**config.mk**
```make
export PLATFORM = asap7
export DESIGN_NAME = pbit_color_scheduler
export DESIGN_NICKNAME = d
export VERILOG_FILES = /design/src/rtl/pbit_sched_pkg.sv /design/src/rtl/pbit_color_scheduler.sv
export SDC_FILE = /design/constraint.sdc
export NUM_CORES = 1
export LEC_CHECK = 0
export BUFFER_PORTS_ARGS = -buffer_cell BUFx2_ASAP7_75t_R
export CORE_UTILIZATION = 40
export CORNER = TC
export CTS_BUF_LIST = BUFx16f_ASAP7_75t_R
export DETAILED_ROUTE_END_ITERATION = 7
export SLEW_MARGIN = 20
export SYNTH_ARGS = -nofsm -noshare
export SYNTH_HDL_FRONTEND = slang
export SYNTH_SLANG_ARGS = --single-unit
```
**constraint.sdc**
```tcl
# times in ps, capacitances in fF
create_clock -name sample_clk -period 470 [get_ports sample_clk]
set_clock_uncertainty 15 [all_clocks]
set_input_delay 70.5 -clock sample_clk [delete_from_list [all_inputs] [get_ports sample_clk]]
set_output_delay 70.5 -clock sample_clk [all_outputs]
set_load 0.5 [all_outputs]
```
**src/rtl/pbit_sched_pkg.sv**
```systemverilog
// Shared types and defaults for the p-bit colour-sweep scheduler.
package pbit_sched_pkg;

   typedef enum logic [2:0] {
      IDLE,
      ADV,
      SETTLE,
      UPD,
      SAMPLE,
      DONE
   } sched_state_t;

   localparam int DEF_NUM_COLORS    = 2;
   localparam int DEF_SETTLE_CYCLES = 1;
   localparam int DEF_SWEEP_W       = 32;

   // Width of the colour index; never narrower than one bit.
   function automatic int color_idx_w(input int num_colors);
      return (num_colors > 1) ? $clog2(num_colors) : 1;
   endfunction

endpackage

```
**src/rtl/pbit_color_scheduler.sv**
```systemverilog
// Graph-coloured sweep sequencer: advance LFSRs, settle, enable one colour
// group at a time, then strobe a sample; repeats for a bounded or free run.
module pbit_color_scheduler
   import pbit_sched_pkg::*;
#(
   parameter int NUM_COLORS    = DEF_NUM_COLORS,
   parameter int SETTLE_CYCLES = DEF_SETTLE_CYCLES,
   parameter int SWEEP_W       = DEF_SWEEP_W
) (
   input  logic                  sample_clk,
   input  logic                  rst_n,
   input  logic                  start,
   input  logic                  stop,
   input  logic [SWEEP_W-1:0]    num_sweeps,
   output logic                  rng_adv,
   output logic [NUM_COLORS-1:0] color_en,
   output logic                  sample_valid,
   output logic [SWEEP_W-1:0]    sweep_count,
   output logic                  busy,
   output logic                  done
);

   localparam int CW = color_idx_w(NUM_COLORS);
   localparam int SW = (SETTLE_CYCLES > 1) ? $clog2(SETTLE_CYCLES) : 1;
   localparam logic [CW-1:0]      LAST_COLOR  = CW'(NUM_COLORS - 1);
   localparam logic [SW-1:0]      SETTLE_LAST = (SETTLE_CYCLES > 0) ? SW'(SETTLE_CYCLES - 1) : '0;
   localparam logic [SWEEP_W-1:0] COUNT_MAX   = '1;

   sched_state_t       state;
   logic [CW-1:0]      c;
   logic [SW-1:0]      settle_cnt;
   logic [SWEEP_W-1:0] limit;
   logic               stop_pending;
   logic [SWEEP_W-1:0] next_count;

   // Free-running counts stick at all-ones instead of wrapping.
   assign next_count = (sweep_count == COUNT_MAX) ? sweep_count : sweep_count + SWEEP_W'(1);

   // Outputs are loaded together with the state they belong to, so every
   // strobe is a flop and lines up exactly with its state cycle.
   always_ff @(posedge sample_clk) begin
      if (!rst_n) begin
         state        <= IDLE;
         c            <= '0;
         settle_cnt   <= '0;
         limit        <= '0;
         stop_pending <= 1'b0;
         rng_adv      <= 1'b0;
         color_en     <= '0;
         sample_valid <= 1'b0;
         sweep_count  <= '0;
         busy         <= 1'b0;
         done         <= 1'b0;
      end else begin
         rng_adv      <= 1'b0;
         color_en     <= '0;
         sample_valid <= 1'b0;
         done         <= 1'b0;
         if (stop && (state != IDLE)) begin
            stop_pending <= 1'b1;
         end
         unique case (state)
            IDLE: begin
               if (start) begin
                  limit        <= num_sweeps;
                  sweep_count  <= '0;
                  c            <= '0;
                  stop_pending <= stop;
                  state        <= ADV;
                  rng_adv      <= 1'b1;
                  busy         <= 1'b1;
               end
            end
            ADV: begin
               if (SETTLE_CYCLES == 0) begin
                  state    <= UPD;
                  color_en <= NUM_COLORS'(1) << c;
               end else begin
                  state      <= SETTLE;
                  settle_cnt <= '0;
               end
            end
            SETTLE: begin
               if (settle_cnt == SETTLE_LAST) begin
                  state    <= UPD;
                  color_en <= NUM_COLORS'(1) << c;
               end else begin
                  settle_cnt <= settle_cnt + SW'(1);
               end
            end
            UPD: begin
               if (c == LAST_COLOR) begin
                  state        <= SAMPLE;
                  sample_valid <= 1'b1;
               end else begin
                  c       <= c + CW'(1);
                  state   <= ADV;
                  rng_adv <= 1'b1;
               end
            end
            SAMPLE: begin
               sweep_count <= next_count;
               c           <= '0;
               // A limit hit outranks a pending stop on the same boundary.
               if ((limit != '0) && (next_count == limit)) begin
                  state <= DONE;
                  done  <= 1'b1;
               end else if (stop_pending || stop) begin
                  state        <= IDLE;
                  busy         <= 1'b0;
                  stop_pending <= 1'b0;
               end else begin
                  state   <= ADV;
                  rng_adv <= 1'b1;
               end
            end
            DONE: begin
               state        <= IDLE;
               busy         <= 1'b0;
               stop_pending <= 1'b0;
            end
            default: begin
               state <= IDLE;
               busy  <= 1'b0;
            end
         endcase
      end
   end

endmodule

```
==> results of run 1 <==
## registers in the layout, indices dropped and copies added, names as in the netlist, 2 cells and up
name and cells:
sweep_count 32, color_en 2, limit 32, state 3
## critical path, cell delays in order, from the launching register on
cell and delay (ps):
DFFHQNx1 61, OR5x1 53, OR4x1 41, BUFx3 26, BUFx6f 20, OA31x2 27, XOR2x2 27, OR3x1 31
OR5x1 51, OR3x1 35, OR4x1 33, OA211x2 35
## report_power, final
part	internal [mW]	leakage (nW)	switching (mW)
Combinational	0.0663	66.8	0.0541
Clock	0.164	6.01	0.0883
Sequential	0.215	16.7	0.0208
## stage by stage
stage               TNS [ps]  instances  hold slack [ps]
floorplan             -9.735        546            44.35
global placement           0        739            53.72
detailed placement         0        739            53.70
CTS                        0        758            36.92
global route          -1.607        766            37.32
finish                     0        766            39.89
## cells by family after synthesis
family | share of synthesized area
buf+inv | 0.07836
xor+xnor | 0.06817
compound gates | 0.2954
simple gates | 0.2395
flops | 0.3185
## layout make-up
class,count,area [um^2]
clock buffers,11,3.528
multi-input cells,379,41.70
inverters,55,2.406
fillers,897,84.49
repair buffers,145,12.20
flip-flops and latches,75,21.87
well taps,96,2.799
clock inverters,5,0.3645
## routing by layer
layer | up-vias | GRT usage | wire, um
M1 | 2218 | - | -
M2 | 3260 | 0.2304 | 757
M3 | 334 | 0.1789 | 818
M4 | 53 | 0.02703 | 149
M5 | 0 | 0.02651 | 46
M6 | 0 | 0 | 0
M7 | - | 0 | 0
## repair_timing
| item | 4_1_cts | 5_1_grt |
|---|---|---|
| setup endpoints to repair | 1 | 3 |
| pin swaps | 0 | 13 |
| setup buffers | 3 | 8 |
| cloned | 0 | 0 |
| hold buffers | 0 | 0 |
| resized for setup | 0 | 3 |
## cells in the final DEF (no fill, tap or decap), drive strengths merged
cell type	count
AOI21	5
AO21	34
AO211	1
OR3	25
AO32	24
NOR3	5
NAND3	1
INV	60
OA211	36
AND4	9
OR2	21
OA222	1
OA21	26
AND2	9
AOI22	4
AND3	12
NOR2	23
NAND2	34
OR4	17
XOR2	10
BUF	156
DFFHQN	75
AOI211	2
OR5	9
OAI22	9
OA22	2
AO22	3
XNOR2	19
AO221	1
OA31	2
OAI21	27
AND5	8
## path summary, 6_finish.rpt
| kind | from | cells after the start | to |
|---|---|---|---|
| setup / recovery | sweep_count[0]$_SDFFE_PN0P_ | 11 | busy$_SDFFE_PN0P_ |
| hold / removal | num_sweeps[19] | 2 | limit[19]$_SDFFE_PN0P_ |
| setup reg to reg | sweep_count[0]$_SDFFE_PN0P_ | 11 | busy$_SDFFE_PN0P_ |
| hold reg to reg | sweep_count[21]$_SDFFE_PN0P_ | 2 | sweep_count[21]$_SDFFE_PN0P_ |
==> flow_metrics.env, run 1 <==
export IMPL_status="finished, final reports clean"
export IMPL_path_max_fanout=4
export IMPL_maxSlewHeadroom=0.4879
export IMPL_p_leak_nw=89.50
export IMPL_yosys_warnings=1
export IMPL_power_density_nw_per_um2=7175
export IMPL_ios=74
export IMPL_track_usage=0.09499
export IMPL_drive_gt1_frac=0.4358
export IMPL_finalWeightedCongestion=0.6138
export IMPL_synth_top_area_share=0.3185
export IMPL_hold_violations=0
export IMPL_die_y_um=15.10
export IMPL_crit_arrival_ps=490
export IMPL_ys_seq_area_frac=0.3185
export IMPL_synthesis_instances=546
export IMPL_root_buffer="BUFx16f"
export IMPL_worstSetupStartpointType="register"
export IMPL_insertion_delay_ps=49
export IMPL_wire_per_inst_um=2.313
export IMPL_syn_avg_cell_area_um2=0.1257
export IMPL_ir_drop_uv=2461
export IMPL_rsz0062_at_grt="true"
export IMPL_hp_class="in2reg"
export IMPL_die_w_um=15.10
export IMPL_ys_flop_type="DFFHQNx1"
export IMPL_worst_pin_slew_ps=163.9
export IMPL_dieArea_um2=228.0
export IMPL_cts_tree="built"
export IMPL_power_mw=0.6090
export IMPL_syn_nets=582
export IMPL_max_cap_viol_count=0
export IMPL_reg2reg_slack_ps=6
export IMPL_routed_wl_mm=1.772
export IMPL_final_area_um2=84.87
export IMPL_ys_async_sr_fraction=0
export IMPL_cts_buffers_inserted=9
export IMPL_synth_top_area_cell="DFFHQNx1"
export IMPL_synthToLayoutAreaGrowth_pct=23.61
export IMPL_drc=0
export IMPL_synthesis_area_um2=68.66
export IMPL_slew_violations=0
export IMPL_ant_nets=0
export IMPL_gr_total_overflow=0
export IMPL_yosysMostFrequentCell="DFFHQNx1"
export IMPL_final_nets=701
export IMPL_clock_fmax_mhz=2154
export IMPL_dr_pass1_iters=4
export IMPL_antenna_cells=0
export IMPL_grt_first_pass_wirelength_mm=2.721
export IMPL_grt_pass1_vias=5215
export IMPL_clock_sinks=75
export IMPL_criticalPathCategory="reg2reg"
export IMPL_cts_path_max_buffers=2
export IMPL_drt_iter0_drc=147
export IMPL_grt_max_degree=55
export IMPL_port_buffers=73
export IMPL_clk_pin_slew_ps=12
export IMPL_dp_hpwl_mm=1.364
export IMPL_coreArea_um2=169.4
export IMPL_layout_setup_ws_ps=5.805
export IMPL_yosysUniqueCellTypes=36
export IMPL_end_kind="register"
export IMPL_vias=5865
export IMPL_period_minus_slack_ps=464.2
export IMPL_setup_violations=0
export IMPL_clock_tree_htree_level_count=3
export IMPL_fin_util=0.5011
export IMPL_ys_top_cells_by_count="DFFHQNx1 (75), INVx1 (55), OA211x2 (36)"
export IMPL_place_area_um2=79.80
export IMPL_finalCritPeriodShare=0.9876
export IMPL_required_ps=496
export IMPL_vias_per_cell=7.657
export IMPL_rows=48
export IMPL_synth_seq_cells=75
export IMPL_pre_cts_ws_ps=2.957
export IMPL_synth_area_top_cells="DFFHQNx1 (32%), OA211x2 (6.1%), OAI21x1 (4.6%)"
export IMPL_initial_core_util=0.4054
Note: power is estimated with default switching activity, not from simulation.
==> run 2, diff against run 1 <==
- ABC_AREA: default -> 1
- TNS_END_PERCENT: default -> 50
==> run 2 against run 1 <==
Effect of this change: core utilization is 2.0 points lower; sequential share of layout area is 2.2 points lower; critical endpoint unchanged; hold slack worse by 9.1 ps; sequential power is 6% lower.
==> flow_metrics.env, run 2 <==
export IMPL_drt_iter0_drc=132
export IMPL_clk_pin_slew_ps=11
export IMPL_p_leak_nw=88.13
export IMPL_slew_violations=0
export IMPL_path_max_fanout=11
export IMPL_hp_class="in2reg"
export IMPL_maxSlewHeadroom=0.6064
export IMPL_ctsResizeCount=0
export IMPL_wire_per_inst_um=2.167
export IMPL_end_kind="register"
export IMPL_synth_seq_cells=75
export IMPL_yosysUniqueCellTypes=32
export IMPL_root_buffer="BUFx16f"
export IMPL_final_nets=828
export IMPL_max_cap_viol_count=0
export IMPL_hold_buffers=0
export IMPL_syn_avg_cell_area_um2=0.1152
export IMPL_grt_max_degree=48
export IMPL_insertion_delay_ps=49
export IMPL_rsz0062_at_grt="false"
export IMPL_synthToLayoutAreaGrowth_pct=17.84
export IMPL_cts_buffers_inserted=9
export IMPL_yosys_warnings=1
export IMPL_clock_tree_htree_level_count=3
export IMPL_ys_top_cells_by_count="INVx1 (111), NOR2x1 (103), NAND2x1 (95)"
export IMPL_finalWeightedCongestion=0.6196
export IMPL_cts_tree="built"
export IMPL_hold_violations=0
export IMPL_dr_pass1_iters=4
export IMPL_routed_wl_mm=1.948
export IMPL_setup_violations=0
export IMPL_fin_util=0.4816
export IMPL_clock_fmax_mhz=2195
export IMPL_status="finished, final reports clean"
export IMPL_fin_cells=899
export IMPL_syn_nets=719
export IMPL_yosysMostFrequentCell="INVx1"
export IMPL_ys_seq_area_frac=0.2779
export IMPL_synthesis_instances=683
export IMPL_ios=74
export IMPL_vias_per_cell=6.909
export IMPL_worst_pin_slew_ps=126.0
export IMPL_ys_flop_type="DFFHQNx1"
export IMPL_required_ps=489
export IMPL_gr_total_overflow=0
export IMPL_finalCritPeriodShare=0.9695
export IMPL_grt_first_pass_wirelength_mm=3.001
export IMPL_critPathSlowestCell="DFFHQNx1"
export IMPL_port_buffers=73
export IMPL_grt_pass1_vias=5644
export IMPL_period_minus_slack_ps=455.7
export IMPL_ir_drop_uv=2064
export IMPL_cp_cell_sequence="NOR2x1 > NAND2x1 > NOR2x1 > NAND2x2 > INVx1 > NAND2x2 > BUFx3 > AOI21x1 > NOR2x1 > NAND2x1 > NOR2x1 > NAND2x1 > NOR2x1 > NAND3x1 > AOI21x1 > OAI21x1 > NOR2x2"
export IMPL_ys_async_sr_fraction=0
export IMPL_vias=6211
export IMPL_synth_area_top_cells="DFFHQNx1 (28%), NOR2x1 (11%), NAND2x1 (11%)"
export IMPL_top_regs="limit (32), sweep_count (32), state (3)"
export IMPL_mostFrequentLayoutCells="INVx1 (112), NOR2x1 (103), NAND2x1 (95)"
export IMPL_drive_gt1_frac=0.3174
export IMPL_track_usage=0.09208
export IMPL_worstSetupStartpointType="register"
export IMPL_antenna_cells=0
export IMPL_cpPeakStageDelay_ps=62
export IMPL_final_area_um2=92.74
export IMPL_coreArea_um2=192.6
export IMPL_clock_sinks=75
export IMPL_synthesis_area_um2=78.70
export IMPL_crit_arrival_ps=475
export IMPL_crit_top_cell="NOR2x1"
export IMPL_dieArea_um2=256.9
export IMPL_synth_top_area_cell="DFFHQNx1"
export IMPL_cts_path_max_buffers=2
export IMPL_dp_cells=870
export IMPL_power_mw=0.5356
export IMPL_power_density_nw_per_um2=5775
export IMPL_synth_top_area_share=0.2779
export IMPL_final_common_cell="INVx1"
export IMPL_initial_core_util=0.4087
export IMPL_dp_hpwl_mm=1.600
export IMPL_rows=51
export IMPL_criticalPathCategory="reg2reg"
export IMPL_die_w_um=16.03
export IMPL_ant_nets=0
export IMPL_die_y_um=16.03
export IMPL_drc=0
export IMPL_place_area_um2=88.22
export IMPL_post_cts_setup_buffer_count=0
## run 2: changes by cell type after synthesis, moves of 11 or more
cell	before	now
OR3x1	25	3
NAND2x1	34	95
XNOR2x2	18	7
OR4x1	17	0
NOR2x1	23	103
XOR2x2	9	23
AO21x1	34	11
AOI21x1	5	36
OA211x2	36	19
INVx1	55	111
OR2x2	21	7
## run 2: cells by family after synthesis
kind of cell / after synthesis / share of synthesized area
flip-flops: 75 / 0.2779
AO/OA/AOI/OAI: 165 / 0.2377
AND/OR/NAND/NOR: 274 / 0.3307
buffers and inverters: 138 / 0.09040
XOR/XNOR: 31 / 0.06336
## run 2: metal layers
metal	wire length, um	GRT usage	vias to the layer above
M7	0	0	-
M6	0	0	0
M5	47	0.02197	0
M4	205	0.02934	49
M3	903	0.1755	392
M2	792	0.2212	3315
M1	-	-	2455
## run 2: cell type report
type / instances / area, um^2
flip-flops and latches: 75 / 21.87
multi-input cells: 470 / 49.72
inverters: 111 / 4.870
well taps: 102 / 2.974
clock inverters: 7 / 0.4374
fillers: 1033 / 99.84
clock buffers: 9 / 2.887
repair buffers: 125 / 9.987
## run 2: worst max-delay path: cells and delay by family, from the launching register on
family	cells	cell delay, ps
AOI/OAI and AO/OA	3	60
and+or+nand+nor	12	233
buffers and inverters	2	63
DFF	1	62
## run 2: path summary, 6_finish.rpt
kind	to	from	cells past startpoint	slack [ps]
max	busy$_SDFFE_PN0P_	sweep_count[18]$_SDFFE_PN0P_	17	14
min	limit[7]$_SDFFE_PN0P_	num_sweeps[7]	3	31
max reg2reg	busy$_SDFFE_PN0P_	sweep_count[18]$_SDFFE_PN0P_	17	14
min reg2reg	busy$_SDFFE_PN0P_	busy$_SDFFE_PN0P_	3	51
## run 2: where the power goes
group	internal [mW]	switching [mW]	leakage [nW]
Combinational	0.0500	0.0467	66.4
Sequential	0.207	0.0134	16.7
Clock	0.135	0.0830	5.01
Total	0.392	0.143	88.1
## run 2: through the flow
| step | hold slack, ps | setup TNS (ps) | setup WS [ps] |
|---|---|---|---|
| 2_1_floorplan | 48.66 | 0 | 6.977 |
| 6_report | 30.82 | 0 | 14.34 |
| 3_5_place_dp | 51.26 | -0.1388 | -0.1388 |
| 3_3_place_gp | 51.36 | 0 | 10.44 |
| 5_1_grt | 29.13 | 0 | 2.180 |
| 4_1_cts | 29.59 | 0 | 3.244 |
==> run 3, diff against run 2 <==
- CORE_MARGIN: default -> 0.5
==> run 3 against run 2 <==
Effect of this change: power down 0.55%; count of clock-buffer cells in the layout unchanged; global-route usage up 1.3 points; sequential power about the same; routed wire length down 0.67%; critical path depth unchanged; critical path type unchanged.
==> flow_metrics.env, run 3 (synthesized netlist as in run 2, its figures left out) <==
export IMPL_cts_buffers_inserted=9
export IMPL_port_buffers=73
export IMPL_insertion_delay_ps=48
export IMPL_grt_pass1_vias=5710
export IMPL_cpPeakStageDelay_ps=62
export IMPL_slew_violations=0
export IMPL_max_cap_viol_count=0
export IMPL_track_usage=0.1053
export IMPL_path_max_fanout=8
export IMPL_rows=51
export IMPL_grt_first_pass_wirelength_mm=2.989
export IMPL_routed_wl_mm=1.935
export IMPL_cp_top_family="simple AND/OR/NAND/NOR gates"
export IMPL_coreArea_um2=192.6
export IMPL_clkPwrFrac=0.404
export IMPL_dr_pass1_iters=4
export IMPL_die_w_um=15.03
export IMPL_grt_max_degree=52
export IMPL_wl_m3_um=914
export IMPL_tns_ps=0
export IMPL_die_y_um=15.03
export IMPL_status="finished, final reports clean"
export IMPL_maxSlewHeadroom=0.4663
export IMPL_power_density_nw_per_um2=5794
export IMPL_reg2reg_depth=17
export IMPL_root_buffer="BUFx16f"
export IMPL_clock_tree_htree_level_count=3
export IMPL_cp_cell_sequence="NOR2x1 > NAND2x2 > NOR2x2 > NAND2x2 > NOR2x2 > BUFx6f > BUFx3 > NOR3x1 > NOR2x1 > NAND2x1 > NOR2x1 > NAND2x1 > NOR2x1 > NAND3x1 > AOI21x1 > OAI21x1 > NOR2x2"
export IMPL_hold_buffers=0
export IMPL_period_minus_slack_ps=453.6
export IMPL_ant_nets=0
export IMPL_p_int_mw=0.3910
export IMPL_fill_cells=1060
export IMPL_cts_path_max_buffers=2
export IMPL_drt_iter0_drc=125
export IMPL_clock_fmax_mhz=2204
export IMPL_worst_pin_slew_ps=170.8
export IMPL_dp_hpwl_mm=1.575
export IMPL_end_kind="register"
export IMPL_crit_top_cell="NOR2x1"
export IMPL_rsz0062_at_grt="false"
export IMPL_wire_per_inst_um=2.184
export IMPL_wl_m2_um=797
export IMPL_crit_arrival_ps=479
export IMPL_top_regs="limit (32), sweep_count (32), state (3)"
export IMPL_setup_violations=0
export IMPL_critPathSlowestCell="DFFHQNx1"
export IMPL_mostFrequentLayoutCells="INVx1 (112), NOR2x1 (100), NAND2x1 (91)"
export IMPL_cp_num_buf_inv=2
export IMPL_power_frac_seq=0.415
export IMPL_vias_per_cell=6.965
export IMPL_final_seq_area_um2=21.87
export IMPL_final_common_cell="INVx1"
export IMPL_power_frac_comb=0.181
export IMPL_clk_pin_slew_ps=12
export IMPL_finalWeightedCongestion=0.6433
export IMPL_holdWs_ps=31.45
export IMPL_p_sw_mw=0.1416
export IMPL_hp_class="in2reg"
export IMPL_swShare=0.2658
export IMPL_vias=6171
export IMPL_required_ps=495
export IMPL_wl_m4_um=176
export IMPL_finalCritPeriodShare=0.9652
export IMPL_hold_violations=0
export IMPL_multi_input_area_um2=50.13
export IMPL_worstSetupStartpointType="register"
export IMPL_reg2reg_slack_ps=16
export IMPL_holdPathStages=3
export IMPL_drive_gt1_frac=0.3151
export IMPL_synthToLayoutAreaGrowth_pct=16.82
export IMPL_dieArea_um2=225.8
export IMPL_initial_core_util=0.4087
export IMPL_p_leak_nw=85.76
export IMPL_cp_depth=17
export IMPL_ir_drop_uv=2196
export IMPL_final_nets=816
export IMPL_cts_tree="built"
export IMPL_criticalPathCategory="reg2reg"
export IMPL_drc=0
export IMPL_gr_total_overflow=0
export IMPL_antenna_cells=0
export IMPL_ios=74
export IMPL_clock_sinks=75
==> run 3: changes by cell type in the layout (fill, tap and decap cells not counted), sizes merged <==
cell	previous run	this run
BUF	134	122
INV	118	117
==> run 3: power by group through the flow <==
stage	Clock [mW]	Combinational, mW	Sequential (mW)
after floorplan	0	0.0852	0.222
after global placement	0	0.0960	0.225
after detailed placement	0	0.0965	0.225
after CTS	0.217	0.0968	0.221
after global routing	0.222	0.101	0.222
final	0.215	0.0966	0.221
==> run 3: worst reg2reg max path: stages (launching register included) <==
cell and delay [ps]:
DFFHQNx1 62, NOR2x1 28, NAND2x2 27, NOR2x2 22, NAND2x2 26, NOR2x2 26
BUFx6f 28, BUFx3 32, NOR3x1 18, NOR2x1 17, NAND2x1 17, NOR2x1 15
NAND2x1 14, NOR2x1 18, NAND3x1 25, AOI21x1 18, OAI21x1 20, NOR2x2 16
==> run 3: path summary, 6_finish.rpt <==
path | from | to
max | sweep_count[18]$_SDFFE_PN0P_ | busy$_SDFFE_PN0P_
min reg2reg | c$_SDFFE_PN0P_ | color_en[0]$_SDFF_PP0_
max reg2reg | sweep_count[18]$_SDFFE_PN0P_ | busy$_SDFFE_PN0P_
min | num_sweeps[7] | limit[7]$_SDFFE_PN0P_
==> run 3: area by class of cell <==
type | instances | area share
Clock buffer | 9 | 0.03140
Clock inverter | 6 | 0.003647
Inverter | 111 | 0.05297
Multi-Input combinational cell | 470 | 0.5452
Sequential cell | 75 | 0.2379
Tap cell | 102 | 0.03235
Timing Repair Buffer | 113 | 0.09657
==> run 3: layer usage <==
| layer | track usage | part of all wire |
|---|---|---|
| M6 | 0 | 0 |
| M5 | 0.02369 | 0.024 |
| M3 | 0.2027 | 0.47 |
| M7 | 0 | 0 |
| M2 | 0.2587 | 0.41 |
| M4 | 0.02770 | 0.091 |
==> run 3: metrics by stage <==
step	cells	utilization	power, mW	worst slack (ps)	cell area (um^2)
2_1_floorplan	683	-	0.3071	6.977	78.70
3_3_place_gp	862	0.4545	0.3211	10.86	87.52
3_5_place_dp	862	0.4545	0.3217	2.543	87.52
4_1_cts	877	0.4712	0.5344	5.772	90.75
5_1_grt	886	0.4774	0.5453	1.361	91.94
6_report	886	0.4774	0.5327	16.36	91.94
==> run 3: timing repair <==
item / CTS / global route
setup endpoints to repair: 0 / 5
resized for setup: 0 / 7
setup buffers: 0 / 9
